==> config.mk <==
export PLATFORM = asap7
export DESIGN_NAME = usart_tx
export DESIGN_NICKNAME = d
export VERILOG_FILES = /design/src/rtl/usart_tx.sv
export SDC_FILE = /design/constraint.sdc
export NUM_CORES = 1
export LEC_CHECK = 0
export BUFFER_PORTS_ARGS = -buffer_cell BUFx2_ASAP7_75t_R
export CAP_MARGIN = 0
export CORE_ASPECT_RATIO = 0.8
export CORE_MARGIN = 1
export CORE_UTILIZATION = 57
export CORNER = BC
export DETAILED_ROUTE_END_ITERATION = 12
export PLACE_DENSITY = 0.82
export SLEW_MARGIN = 0
export SYNTH_ARGS = -nofsm -noshare
export SYNTH_HDL_FRONTEND = slang
export SYNTH_SLANG_ARGS = --single-unit
export TNS_END_PERCENT = 5
==> constraint.sdc <==
# times in ps, capacitances in fF
create_clock -name clk -period 230 [get_ports clk]
set_clock_uncertainty 10 [all_clocks]
set_input_delay 46 -clock clk [delete_from_list [all_inputs] [get_ports clk]]
set_output_delay 46 -clock clk [all_outputs]
set_load 1 [all_outputs]
==> src/rtl/usart_tx.sv <==
// usart_tx: 8N1 serial transmitter for the CPU USART link.
// Accepts a 32-bit word on a one-cycle `controle` strobe and sends
// NUM_BYTES of it, least significant byte first, back-to-back on Tx.
// Optional feature macro: USART_TX_PARITY_EN adds an even-parity bit
// after data bit 7, making each frame 11 bits instead of 10.
module usart_tx #(
  parameter int CLKS_PER_BIT = 4,
  parameter int NUM_BYTES    = 4
) (
  input  logic        clk,
  input  logic        rst,
  input  logic        controle,
  input  logic [31:0] dado,
  output logic        Tx,
  output logic        ocupado,
  output logic        enviado
);

  localparam int BAUD_W = $clog2(CLKS_PER_BIT);
  localparam logic [BAUD_W-1:0] BAUD_LAST = BAUD_W'(CLKS_PER_BIT - 1);
  localparam logic [1:0]        BYTE_LAST = 2'(NUM_BYTES - 1);

  typedef enum logic [2:0] {
    S_IDLE,
    S_START,
    S_DATA,
`ifdef USART_TX_PARITY_EN
    S_PARITY,
`endif
    S_STOP
  } state_t;

  state_t              state_q, state_d;
  logic [BAUD_W-1:0]   baud_q, baud_d;
  logic [2:0]          bit_q, bit_d;
  logic [1:0]          byte_q, byte_d;
  // The whole word shifts right once per data bit, so after eight shifts
  // the next byte is already sitting in the low bits for the next frame.
  logic [31:0]         shreg_q, shreg_d;
  logic                tx_q, tx_d;
  logic                ocupado_q, ocupado_d;
  logic                enviado_q, enviado_d;
  logic                bit_end;
`ifdef USART_TX_PARITY_EN
  logic                par_q, par_d;
`endif

  assign bit_end = (baud_q == BAUD_LAST);

  // Next-state, counters and the registered line value for the next cycle.
  always_comb begin
    state_d   = state_q;
    baud_d    = baud_q;
    bit_d     = bit_q;
    byte_d    = byte_q;
    shreg_d   = shreg_q;
    tx_d      = tx_q;
    enviado_d = 1'b0;
`ifdef USART_TX_PARITY_EN
    par_d     = par_q;
`endif
    if (state_q != S_IDLE) baud_d = bit_end ? '0 : baud_q + 1'b1;

    case (state_q)
      S_IDLE: begin
        tx_d = 1'b1;
        if (controle) begin
          shreg_d = dado;
          byte_d  = 2'd0;
          bit_d   = 3'd0;
          baud_d  = '0;
          state_d = S_START;
          tx_d    = 1'b0;     // start bit goes out on the accepting edge
`ifdef USART_TX_PARITY_EN
          par_d   = 1'b0;
`endif
        end
      end
      S_START: begin
        if (bit_end) begin
          state_d = S_DATA;
          bit_d   = 3'd0;
          tx_d    = shreg_q[0];
        end
      end
      S_DATA: begin
        if (bit_end) begin
          shreg_d = {1'b0, shreg_q[31:1]};
`ifdef USART_TX_PARITY_EN
          par_d   = par_q ^ shreg_q[0];
`endif
          if (bit_q == 3'd7) begin
`ifdef USART_TX_PARITY_EN
            state_d = S_PARITY;
            tx_d    = par_q ^ shreg_q[0];
`else
            state_d = S_STOP;
            tx_d    = 1'b1;
`endif
          end else begin
            bit_d = bit_q + 3'd1;
            tx_d  = shreg_q[1];
          end
        end
      end
`ifdef USART_TX_PARITY_EN
      S_PARITY: begin
        if (bit_end) begin
          state_d = S_STOP;
          tx_d    = 1'b1;
        end
      end
`endif
      S_STOP: begin
        if (bit_end) begin
          if (byte_q == BYTE_LAST) begin
            state_d   = S_IDLE;
            enviado_d = 1'b1;
            tx_d      = 1'b1;
          end else begin
            byte_d  = byte_q + 2'd1;
            state_d = S_START;
            tx_d    = 1'b0;
`ifdef USART_TX_PARITY_EN
            par_d   = 1'b0;
`endif
          end
        end
      end
      default: begin
        state_d = S_IDLE;
        tx_d    = 1'b1;
      end
    endcase

    ocupado_d = (state_d != S_IDLE);
  end

  // State and output registers; reset abandons any frame in flight.
  always_ff @(posedge clk) begin
    if (!rst) begin
      state_q   <= S_IDLE;
      baud_q    <= '0;
      bit_q     <= 3'd0;
      byte_q    <= 2'd0;
      shreg_q   <= 32'd0;
      tx_q      <= 1'b1;
      ocupado_q <= 1'b0;
      enviado_q <= 1'b0;
`ifdef USART_TX_PARITY_EN
      par_q     <= 1'b0;
`endif
    end else begin
      state_q   <= state_d;
      baud_q    <= baud_d;
      bit_q     <= bit_d;
      byte_q    <= byte_d;
      shreg_q   <= shreg_d;
      tx_q      <= tx_d;
      ocupado_q <= ocupado_d;
      enviado_q <= enviado_d;
`ifdef USART_TX_PARITY_EN
      par_q     <= par_d;
`endif
    end
  end

  assign Tx      = tx_q;
  assign ocupado = ocupado_q;
  assign enviado = enviado_q;

endmodule

==> asap7_excerpts/config.mk <==
# Excerpt of asap7/config.mk
# A value set with ?= is a default, which the design's own settings replace.
export DONT_USE_CELLS          = *x1p*_ASAP7* *xp*_ASAP7*
export DONT_USE_CELLS          += SDF* ICG*
export MIN_ROUTING_LAYER       ?= M2
export MIN_CLK_ROUTING_LAYER   ?= M4
export MAX_ROUTING_LAYER       ?= M7
==> asap7_excerpts/tech.lef <==
# Excerpt of asap7/lef/asap7_tech_1x_201209.lef
LAYER M2
  TYPE ROUTING ;
  DIRECTION HORIZONTAL ;
  WIDTH 0.018 ;
  PITCH 0.045 0.036 ;
END M2
LAYER M3
  TYPE ROUTING ;
  DIRECTION VERTICAL ;
  PITCH 0.036 ;
  WIDTH 0.018 ;
END M3
LAYER M4
  TYPE ROUTING ;
  DIRECTION HORIZONTAL ;
  PITCH 0.048 ;
  WIDTH 0.024 ;
END M4
LAYER M5
  TYPE ROUTING ;
  DIRECTION VERTICAL ;
  PITCH 0.048 ;
  WIDTH 0.024 ;
END M5
LAYER M6
  TYPE ROUTING ;
  DIRECTION HORIZONTAL ;
  PITCH 0.064 ;
  WIDTH 0.032 ;
END M6
LAYER M7
  TYPE ROUTING ;
  DIRECTION VERTICAL ;
  PITCH 0.064 ;
  WIDTH 0.032 ;
  TYPE ROUTING ;
  DIRECTION VERTICAL ;
END M7
# Excerpt of asap7/lef/asap7sc7p5t_28_R_1x_220121a.lef
SITE asap7sc7p5t
  CLASS CORE ;
  SIZE 0.054 BY 0.270 ;
END asap7sc7p5t
==> asap7_excerpts/setRC.tcl <==
# Excerpt of asap7/setRC.tcl
# Resistance in kohm and capacitance in fF, per um of wire. Final timing uses extracted values instead.
set_layer_rc -layer M2 -resistance 4.62311E-02 -capacitance 1.84542E-01
set_layer_rc -layer M3 -resistance 3.63251E-02 -capacitance 1.53955E-01
set_layer_rc -layer M4 -resistance 2.03083E-02 -capacitance 1.89434E-01
set_layer_rc -layer M5 -resistance 1.93005E-02 -capacitance 1.71593E-01
set_layer_rc -layer M6 -resistance 1.18619E-02 -capacitance 1.76146E-01
set_layer_rc -layer M7 -resistance 1.25311E-02 -capacitance 1.47030E-01
set_wire_rc -signal -resistance 3.23151E-02 -capacitance 1.73323E-01
set_wire_rc -clock -resistance 5.13971E-02 -capacitance 1.44549E-01
==> asap7_excerpts/cells.lib <==
/* Parts of the Liberty data used for synthesis and timing (excerpt, values as in the source). It
   holds, for a selection of cell families, the type with the most total area after synthesis. It
   also covers part of the worst setup path after synthesis. Delay tables are given for some arcs of
   that path, cut to the rows and columns near its slews and loads. Where several tables fit an
   arc's edges, the slowest sets its delay; tables that set no delay on this path are left out.
   Further tables are examples, with their first few index points only. Units and nominal
   conditions, the same in each file, are given once. Everything else is left out. */
/* asap7/lib/NLDM/asap7sc7p5t_AO_RVT_FF_nldm_211120.lib.gz */
library (asap7sc7p5t_AO_RVT_FF_nldm_211120) {
  delay_model : table_lookup;
  capacitive_load_unit (1,ff);
  leakage_power_unit : "1pW";
  time_unit : "1ps";
  voltage_unit : "1V";
  nom_temperature : 0;
  nom_voltage : 0.77;
  operating_conditions (PVT_0P77V_0C) {
    process : 1;
    temperature : 0;
    voltage : 0.77;
  }
  cell (AO21x1_ASAP7_75t_R) {
    area : 0.08748;
    leakage_power () {
      value : 82.0151;
    }
    pin (Y) {
      direction : output;
      function : "(A1 * A2) + (B)";
    }
    pin (A1) {
      direction : input;
      capacitance : 0.620008;
    }
    pin (A2) {
      direction : input;
      capacitance : 0.634173;
    }
    pin (B) {
      direction : input;
      capacitance : 0.634463;
    }
  }
}
/* asap7/lib/NLDM/asap7sc7p5t_OA_RVT_FF_nldm_211120.lib.gz */
library (asap7sc7p5t_OA_RVT_FF_nldm_211120) {
  lu_table_template (delay_template_7x7_x1) {
    variable_1 : input_net_transition;
    variable_2 : total_output_net_capacitance;
  }
  cell (OA211x2_ASAP7_75t_R) {
    area : 0.11664;
    leakage_power () {
      value : 109.87;
    }
    pin (Y) {
      direction : output;
      function : "(A1 * B * C) + (A2 * B * C)";
      timing () {
        related_pin : "B";
        timing_sense : positive_unate;
        timing_type : combinational;
        when : "(A1 * !A2 * C)";
        cell_rise (delay_template_7x7_x1) {
          index_1 ("5, 10, 20, 40");
          index_2 ("1.44, 2.88");
          values ( \
            "19.9853, 22.859", \
            "21.0047, 23.8775", \
            "23.1398, 26.0131", \
            "26.4805, 29.3783" \
          );
        }
      }
    }
    pin (A1) {
      direction : input;
      capacitance : 0.541166;
    }
    pin (A2) {
      direction : input;
      capacitance : 0.570419;
    }
    pin (B) {
      direction : input;
      capacitance : 0.437017;
    }
    pin (C) {
      direction : input;
      capacitance : 0.447261;
    }
  }
}
/* asap7/lib/NLDM/asap7sc7p5t_SIMPLE_RVT_FF_nldm_211120.lib.gz */
library (asap7sc7p5t_SIMPLE_RVT_FF_nldm_250407) {
  lu_table_template (delay_template_7x7) {
    variable_1 : input_net_transition;
    variable_2 : total_output_net_capacitance;
  }
  cell (NAND2x1_ASAP7_75t_R) {
    area : 0.08748;
    pin (Y) {
      direction : output;
      function : "(!A) + (!B)";
      timing () {
        related_pin : "B";
        timing_sense : negative_unate;
        timing_type : combinational;
        cell_rise (delay_template_7x7) {
          index_1 ("5, 10");
          index_2 ("0.72, 1.44, 2.88");
          values ( \
            "6.22961, 8.31209, 12.2772", \
            "7.80387, 9.91639, 13.8902" \
          );
        }
      }
    }
    pin (A) {
      direction : input;
      capacitance : 1.07898;
    }
    pin (B) {
      direction : input;
      capacitance : 1.08055;
    }
  }
  cell (OR3x1_ASAP7_75t_R) {
    area : 0.08748;
    pin (Y) {
      direction : output;
      function : "(A) + (B) + (C)";
      timing () {
        related_pin : "C";
        timing_sense : positive_unate;
        timing_type : combinational;
        cell_fall (delay_template_7x7) {
          index_1 ("5, 10");
          index_2 ("0.72, 1.44, 2.88");
          values ( \
            "19.7481, 22.3152, 26.5745", \
            "20.6325, 23.1986, 27.4568" \
          );
        }
      }
    }
    pin (A) {
      direction : input;
      capacitance : 0.653695;
    }
    pin (B) {
      direction : input;
      capacitance : 0.613187;
    }
    pin (C) {
      direction : input;
      capacitance : 0.646268;
    }
  }
}
/* asap7/lib/NLDM/asap7sc7p5t_SEQ_RVT_FF_nldm_220123.lib */
library (asap7sc7p5t_SEQ_RVT_FF_nldm_220123) {
  lu_table_template (delay_template_7x7) {
    variable_1 : input_net_transition;
    variable_2 : total_output_net_capacitance;
  }
  power_lut_template (passive_power_template_7x1) {
    variable_1 : input_transition_time;
  }
  cell (DFFHQNx1_ASAP7_75t_R) {
    area : 0.2916;
    leakage_power () {
      value : 150.698;
    }
    pin (QN) {
      direction : output;
      function : "IQN";
      timing () {
        related_pin : "CLK";
        timing_sense : non_unate;
        timing_type : rising_edge;
        cell_fall (delay_template_7x7) {
          index_1 ("5, 10");
          index_2 ("0.72, 1.44, 2.88");
          values ( \
            "32.221, 35.789, 41.5655", \
            "33.746, 37.3171, 43.095" \
          );
        }
      }
    }
    pin (CLK) {
      direction : input;
      capacitance : 0.52201;
      internal_power () {
        when : "(!D * !QN)";
        fall_power (passive_power_template_7x1) {
          index_1 ("5, 10");
          values ( \
            "0.729938, 0.724046" \
          );
        }
      }
    }
    pin (D) {
      direction : input;
      capacitance : 0.62135;
    }
    ff (IQN,IQNN) {
      clocked_on : "CLK";
      next_state : "!D";
    }
  }
}
Yosys cells after proc, flatten, opt, wreduce, memory -nomap -nowiden
Index checks and enable logic that the tools add are counted.
{"block": "totals", "regBits": 45, "inputBits": 35, "output_inout_bits": 3, "elab_cells": 64}
{"block": "classes", "addsub": 3, "n_eq_ne": 12, "n_mux": 30, "n_reduce_logical": 11}
{"cell": "32-bit two-way mux", "n": 2}
{"cell": "32-bit one-hot mux with 2 select lines", "n": 1}
{"cell": "3-bit two-way mux", "n": 9}
{"cell": "2-bit two-way mux", "n": 7}
{"cell": "2-bit != test, second input constant", "n": 6}
{"cell": "3-bit one-hot mux with 4 select lines", "n": 1}
{"cell": "3-bit one-hot mux with 3 select lines", "n": 1}
{"cell": "3-bit AND reduction", "n": 3}
{"cell": "3-bit nonzero test", "n": 3}
{"cell": "1-bit two-way mux", "n": 7}
{"cell": "3-bit by 2-bit equality test with 1-bit output, second input constant", "n": 2}
{"cell": "5-bit AND reduction", "n": 1}
{"cell": "2-bit by 1-bit adder with 2-bit output, second input constant", "n": 2}
{"cell": "2-bit equality test, second input constant", "n": 2}
{"cell": "1-bit one-hot mux with 4 select lines", "n": 1}
{"cell": "2-bit one-hot mux with 2 select lines", "n": 1}
{"cell": "4-bit AND reduction", "n": 1}
{"cell": "2-bit nonzero test", "n": 2}
{"cell": "3-bit by 1-bit adder with 3-bit output, second input constant", "n": 1}
{"cell": "3-bit by 1-bit equality test with 1-bit output, second input constant", "n": 1}
{"cell": "3-bit equality test, second input constant", "n": 1}
{"cell": "3-bit logical NOT", "n": 1}

Logic depth before layout (Yosys ltp)
{"block": "depth", "word_depth": 5, "mapped_depth": 7, "ltp_nobuf": 5}

Worst setup path before layout
OpenSTA, ideal clock, no wires.
{"block": "synth_timing", "path_type": "reg2reg", "startpoint": "register baud_q[0]", "endpoint": "register shreg_q[1]", "setup_ps": 15.2, "arrival_ps": 152.7, "required_ps": 204.8, "path_slack_ps": 52.1, "path_stages_with_launch": 8, "n_path_buf": 3, "period_less_slack_ps": 177.9, "path_cell_list": "DFFHQNx1 -> BUFx6f -> OR3x1 -> AO21x1 -> BUFx6f -> BUFx12f -> NAND2x1 -> OA211x2"}
{"block": "synth_via", "elab_chain_cells": 3}
{"item": "from (decl)", "line_no": "34", "rtl": "logic [BAUD_W-1:0] baud_q, baud_d;"}
{"item": "from (signal assigned)", "line_no": "155", "rtl": "baud_q <= baud_d;"}
{"item": "2-bit equality test", "line_no": "48", "rtl": "assign bit_end = (baud_q == BAUD_LAST);"}
{"item": "2-bit != test (no source line)"}
{"item": "3-bit AND reduction (no source line)"}
{"item": "to (signal assigned)", "line_no": "158", "rtl": "shreg_q <= shreg_d;"}
{"item": "to (decl)", "line_no": "39", "rtl": "logic [31:0] shreg_q, shreg_d;"}
Every way passes these cells.
A chain may end at the register's enable or synchronous reset.

Worst setup path in the final report
{"block": "layout_timing", "startpoint": "register state_q[1]", "endpoint": "register shreg_q[16]"}
{"block": "layout_via", "elab_chain_cells": 3, "word_cells_on_any_way": 7, "cone_classes": "eq/ne (3); mux (1); reduce/logical (3)"}
{"item": "from (decl)", "line_no": "33", "rtl": "state_t state_q, state_d;"}
{"item": "from (signal assigned)", "line_no": "154", "rtl": "state_q <= state_d;"}
{"item": "3-bit by 2-bit equality test with 1-bit output / 3-bit logical NOT (equally long branches)", "line_no": "64", "rtl": "case (state_q)"}
{"item": "2-bit != test (no source line) / 2-bit nonzero test (equally long branches)"}
{"item": "3-bit AND reduction (no source line)"}
Parallel ways exist; a longest one is shown, timed or not.

Cells and area after synthesis, for the excerpt's cell types
{"cell": "DFFHQNx1", "n": 44, "area_um2": 12.830}
{"cell": "OA211x2", "n": 34, "area_um2": 3.966}
{"cell": "AO21x1", "n": 36, "area_um2": 3.149}
{"cell": "NAND2x1", "n": 35, "area_um2": 3.062}
{"cell": "OR3x1", "n": 7, "area_um2": 0.612}
{"cell": "types not in the excerpt (22)", "n": 101, "area_um2": 9.783}
{"cell": "all cells", "n": 257, "area_um2": 33.403}

Worst setup path after synthesis, arc by arc
OpenSTA, ideal clock, no wires.
{"block": "synth_path_start", "path_type": "reg2reg", "launch_clock_arrival_ps": 0.0}
{"cell": "DFFHQNx1", "pins": "CLK->QN", "edge_in_out": "rise->fall", "in_slew_ps": 0.0, "fanout": 1, "load_fF": 1.33, "cell_delay_ps": 33.7, "t_out_ps": 33.7}
{"cell": "BUFx6f", "pins": "A->Y", "edge_in_out": "fall->fall", "in_slew_ps": 16.7, "fanout": 8, "load_fF": 6.47, "cell_delay_ps": 17.4, "t_out_ps": 51.1}
{"cell": "OR3x1", "pins": "C->Y", "edge_in_out": "fall->fall", "in_slew_ps": 9.1, "fanout": 2, "load_fF": 1.23, "cell_delay_ps": 22.3, "t_out_ps": 73.4}
{"cell": "AO21x1", "pins": "A1->Y", "edge_in_out": "fall->fall", "in_slew_ps": 11.2, "fanout": 1, "load_fF": 1.33, "cell_delay_ps": 17.9, "t_out_ps": 91.3}
{"cell": "BUFx6f", "pins": "A->Y", "edge_in_out": "fall->fall", "in_slew_ps": 10.1, "fanout": 9, "load_fF": 12.52, "cell_delay_ps": 18.2, "t_out_ps": 109.5}
{"cell": "BUFx12f", "pins": "A->Y", "edge_in_out": "fall->fall", "in_slew_ps": 14.0, "fanout": 10, "load_fF": 10.81, "cell_delay_ps": 16.6, "t_out_ps": 126.1}
{"cell": "NAND2x1", "pins": "B->Y", "edge_in_out": "fall->rise", "in_slew_ps": 9.1, "fanout": 1, "load_fF": 0.44, "cell_delay_ps": 6.7, "t_out_ps": 132.8}
{"cell": "OA211x2", "pins": "B->Y", "edge_in_out": "rise->rise", "in_slew_ps": 12.2, "fanout": 1, "load_fF": 0.62, "cell_delay_ps": 19.8, "t_out_ps": 152.7}
{"block": "synth_capture", "arrival_ps": 152.7, "required_ps": 204.8, "path_slack_ps": 52.1}

==> flow_summary_export.csv <==
group,metric,value,unit
clocking,clkSinkCount,44,
min_path,hold_start,"dado[31]",
layout,layout_commonest_cell,"DFFHQNx1",
detailed_routing,vias_per_cell,6.69,
power_and_ir_drop,swShare,25.0,%
worst_setup_path,regToRegSetupSlack,28,ps
clocking,hold_buffers,0,
min_path,hold_depth,3,
clocking,cts_buffers,5,
layout,syn_to_final_growth,11.0,%
clocking,cts_tree,"done",
clocking,cts.clk_slew.worst_paths,28,ps
worst_setup_path,path_max_fanout,34,
die,row_count,25,
power_and_ir_drop,pwr-share-clk,31.5,%
grt,grt_max_degree,41,
grt,grt.overflow.total,0,
synth,avgSynthCellArea,0.130,sq um
power_and_ir_drop,power_switching,158,uW
placement,placed_cells,335,
synth,synth-seq-area-share,38.4,%
worst_setup_path,end_kind,"flip-flop",
layout,nets,327,
clocking,cts_root_buf,"BUFx2",
worst_setup_path,critical_path.startpoint_type,"flip-flop",
worst_setup_path,required,252,ps
grt,use_m2,16.4,%
detailed_routing,dr.pass1.iters,4,
synth,syn_nets,292,
detailed_routing,drt_iter0_markers,79,
detailed_routing,num_vias,2294,
synth,synthDistinctLibCells,27,
worst_setup_path,rr_startpoint,"state_q[1]$_SDFF_PN0_",
die,start_util,58.0,%
placement,place_congestion,0.517,
timing,fin_crit,202,ps
clocking,cts_setup_buffers,0,
min_path,hold_class,"in -> reg",
layout,post-route-util,64.4,%
synth,synthCells,257,
worst_setup_path,worst_ep_arrival_time,224,ps
synth,synth-seq-cells,44,
timing,hold_viol,0,
power_and_ir_drop,p_seq_share,52.0,%
detailed_routing,drc,0,
worst_setup_path,path_class,"reg -> reg",
power_and_ir_drop,fin_total_pwr,633,uW
grt,use_m3,13.4,%
worst_setup_path,worstRegToRegCells,5,
min_path,min_to,"shreg_q[31]$_SDFFE_PN0P_",
timing,setup_viol,0,
placement,port_buffers,37,
clocking,htreeDepth,2,
synth,syn-cell-area,33.4,sq um
clocking,clk_latency,40,ps
layout,drive_above_1_share,37.5,%
timing,fin_setup_tns,0,ps
timing,fin_crit_sh,87.7,%
detailed_routing,detail_route.wl_per_cell,1.54,um
worst_setup_path,cp_slowest_cell,"DFFHQNx1",
die,fp.coreArea,57.6,sq um
power_and_ir_drop,intPower,474,uW
grt,use_m4,2.84,%
grt,grt_pass1_vias,2210,
timing,maxSlewViolCount,0,
outcome,run_status,"completed",
worst_setup_path,cp_cell_sequence,"OR3x1 -> AO21x2 -> BUFx6f -> NAND2x1 -> OA211x2",
job,max_cap_viol_count,0,
detailed_routing,wl,529,um
die,die_area,93.4,sq um
timing,max_freq,4960,MHz
layout,antenna_cells,0,
clocking,ctsResizeCount,0,
grt,top_usage_layer,"M2",
timing,relSlewSlack,73.0,%
timing,worstMarginPinSlew,86.4,ps
power_and_ir_drop,leakagePower,21.7,nW
grt,track_usage,7.32,%
die,fp.dieW,10.6,um
worst_setup_path,timing.rr.end,"shreg_q[16]$_SDFFE_PN0P_",
worst_setup_path,critical_path.max_stage_delay,62,ps
die,pin_count,38,
synth,yosys_warnings,1,
power_and_ir_drop,combPwrFrac,16.5,%
timing,grt_setup_unrepaired,"no",
grt,grt_pass1_wl,891,um
power_and_ir_drop,ir_worst_vdd,5.45,mV
die,dieHeight,8.85,um
placement,place.detailed.hpwl,369,um
clocking,clk_path_buf_depth,2,
synth,async_flop_share,0,%
layout,fillers,304,
layout,final_cell_mix,"44 x DFFHQNx1, 43 x BUFx2, 36 x NOR2x1, 35 x NAND2x1, 35 x AO21x1",
detailed_routing,ant_nets,0,
power_and_ir_drop,p_per_area,17100,nW/um^2
layout,stdcell_count,343,
synth,synth_flop_cell,"DFFHQNx1",
logic make-up after synthesis:
family / Yosys count / synth area share [%]
xor gates and xnor gates: 1 / 0.480
AOI/OAI and AO/OA: 84 / 26.1
and+or+nand+nor: 94 / 25.2
buffers and inverters: 34 / 9.86
DFF: 44 / 38.4
routing by layer:
| layer | vias up | share of wire (%) | wire [um] |
|---|---|---|---|
| M4 | 29 | 7.8 | 41 |
| M2 | 1226 | 42 | 221 |
| M6 | 0 | 0 | 0 |
| M1 | 947 | - | - |
| M5 | 0 | 4.7 | 25 |
| M7 | - | 0 | 0 |
| M3 | 92 | 45 | 239 |
state kept, by name, summed over array words and instances (netlist names):
signal,flops
Tx,1
baud_q,2
bit_q,3
byte_q,2
enviado,1
ocupado,1
shreg_q,32
state_q,2
through the flow:
step,setup slack [ps],cell area [sq um],hold slack [ps]
global placement,33.7,36.1,29.7
detailed placement,30.5,36.1,30.4
global route,23.1,37.1,20.9
floorplan,52.1,33.4,28.3
finish,28.2,37.1,22.6
CTS,33.2,37.1,21.6
worst max path at each step:
stage | start | to | slack, ps | cells after the start
floorplan | baud_q[0]$_SDFF_PN0_ | shreg_q[1]$_SDFFE_PN0P_ | 52 | 7
global placement | state_q[1]$_SDFF_PN0_ | Tx$_SDFFE_PN1P_ | 34 | 6
detailed placement | state_q[1]$_SDFF_PN0_ | Tx$_SDFFE_PN1P_ | 31 | 6
CTS | state_q[1]$_SDFF_PN0_ | Tx$_SDFFE_PN1P_ | 33 | 6
global route | state_q[1]$_SDFF_PN0_ | shreg_q[16]$_SDFFE_PN0P_ | 23 | 5
finish | state_q[1]$_SDFF_PN0_ | shreg_q[16]$_SDFFE_PN0P_ | 28 | 5
cell type report:
class,instances,area [sq um],share of cell area (%)
multi-input combinational,179,17.3,46.6
sequential,44,12.8,34.6
timing repair buffer,49,3.92,10.6
tap,50,1.46,3.93
clock buffer,8,0.991,2.67
inverter,13,0.598,1.61
worst max-delay path: cells and delay by family (launching register included):
family          cells  cell delay [ps]
buf+inv             1               23
simple gates        2               44
flops               1               62
compound gates      2               45
cell usage after synthesis (2+ instances only):
cell type	number	area (sq um)
OR3x1	7	0.612
BUFx2	7	0.510
INVx1	12	0.525
AO32x1	2	0.233
NAND2x1	35	3.06
AND3x1	4	0.350
BUFx12f	3	0.787
AO21x1	36	3.15
OR2x2	4	0.350
BUFx3	3	0.262
NOR2x1	36	3.15
AND2x2	4	0.350
DFFHQNx1	44	12.8
OAI21x1	3	0.350
BUFx6f	7	1.02
OA211x2	34	3.97
OA21x2	6	0.612
power groups by stage:
| stage | clock (mW) | sequential (mW) | combinational, mW |
|---|---|---|---|
| 2_1_floorplan | 0 | 0.339 | 0.0922 |
| 3_3_place_gp | 0 | 0.340 | 0.103 |
| 3_5_place_dp | 0 | 0.339 | 0.104 |
| 4_1_cts | 0.201 | 0.329 | 0.104 |
| 5_1_grt | 0.207 | 0.330 | 0.109 |
| 6_report | 0.199 | 0.329 | 0.104 |
Note: power is estimated with default switching activity, not from simulation.
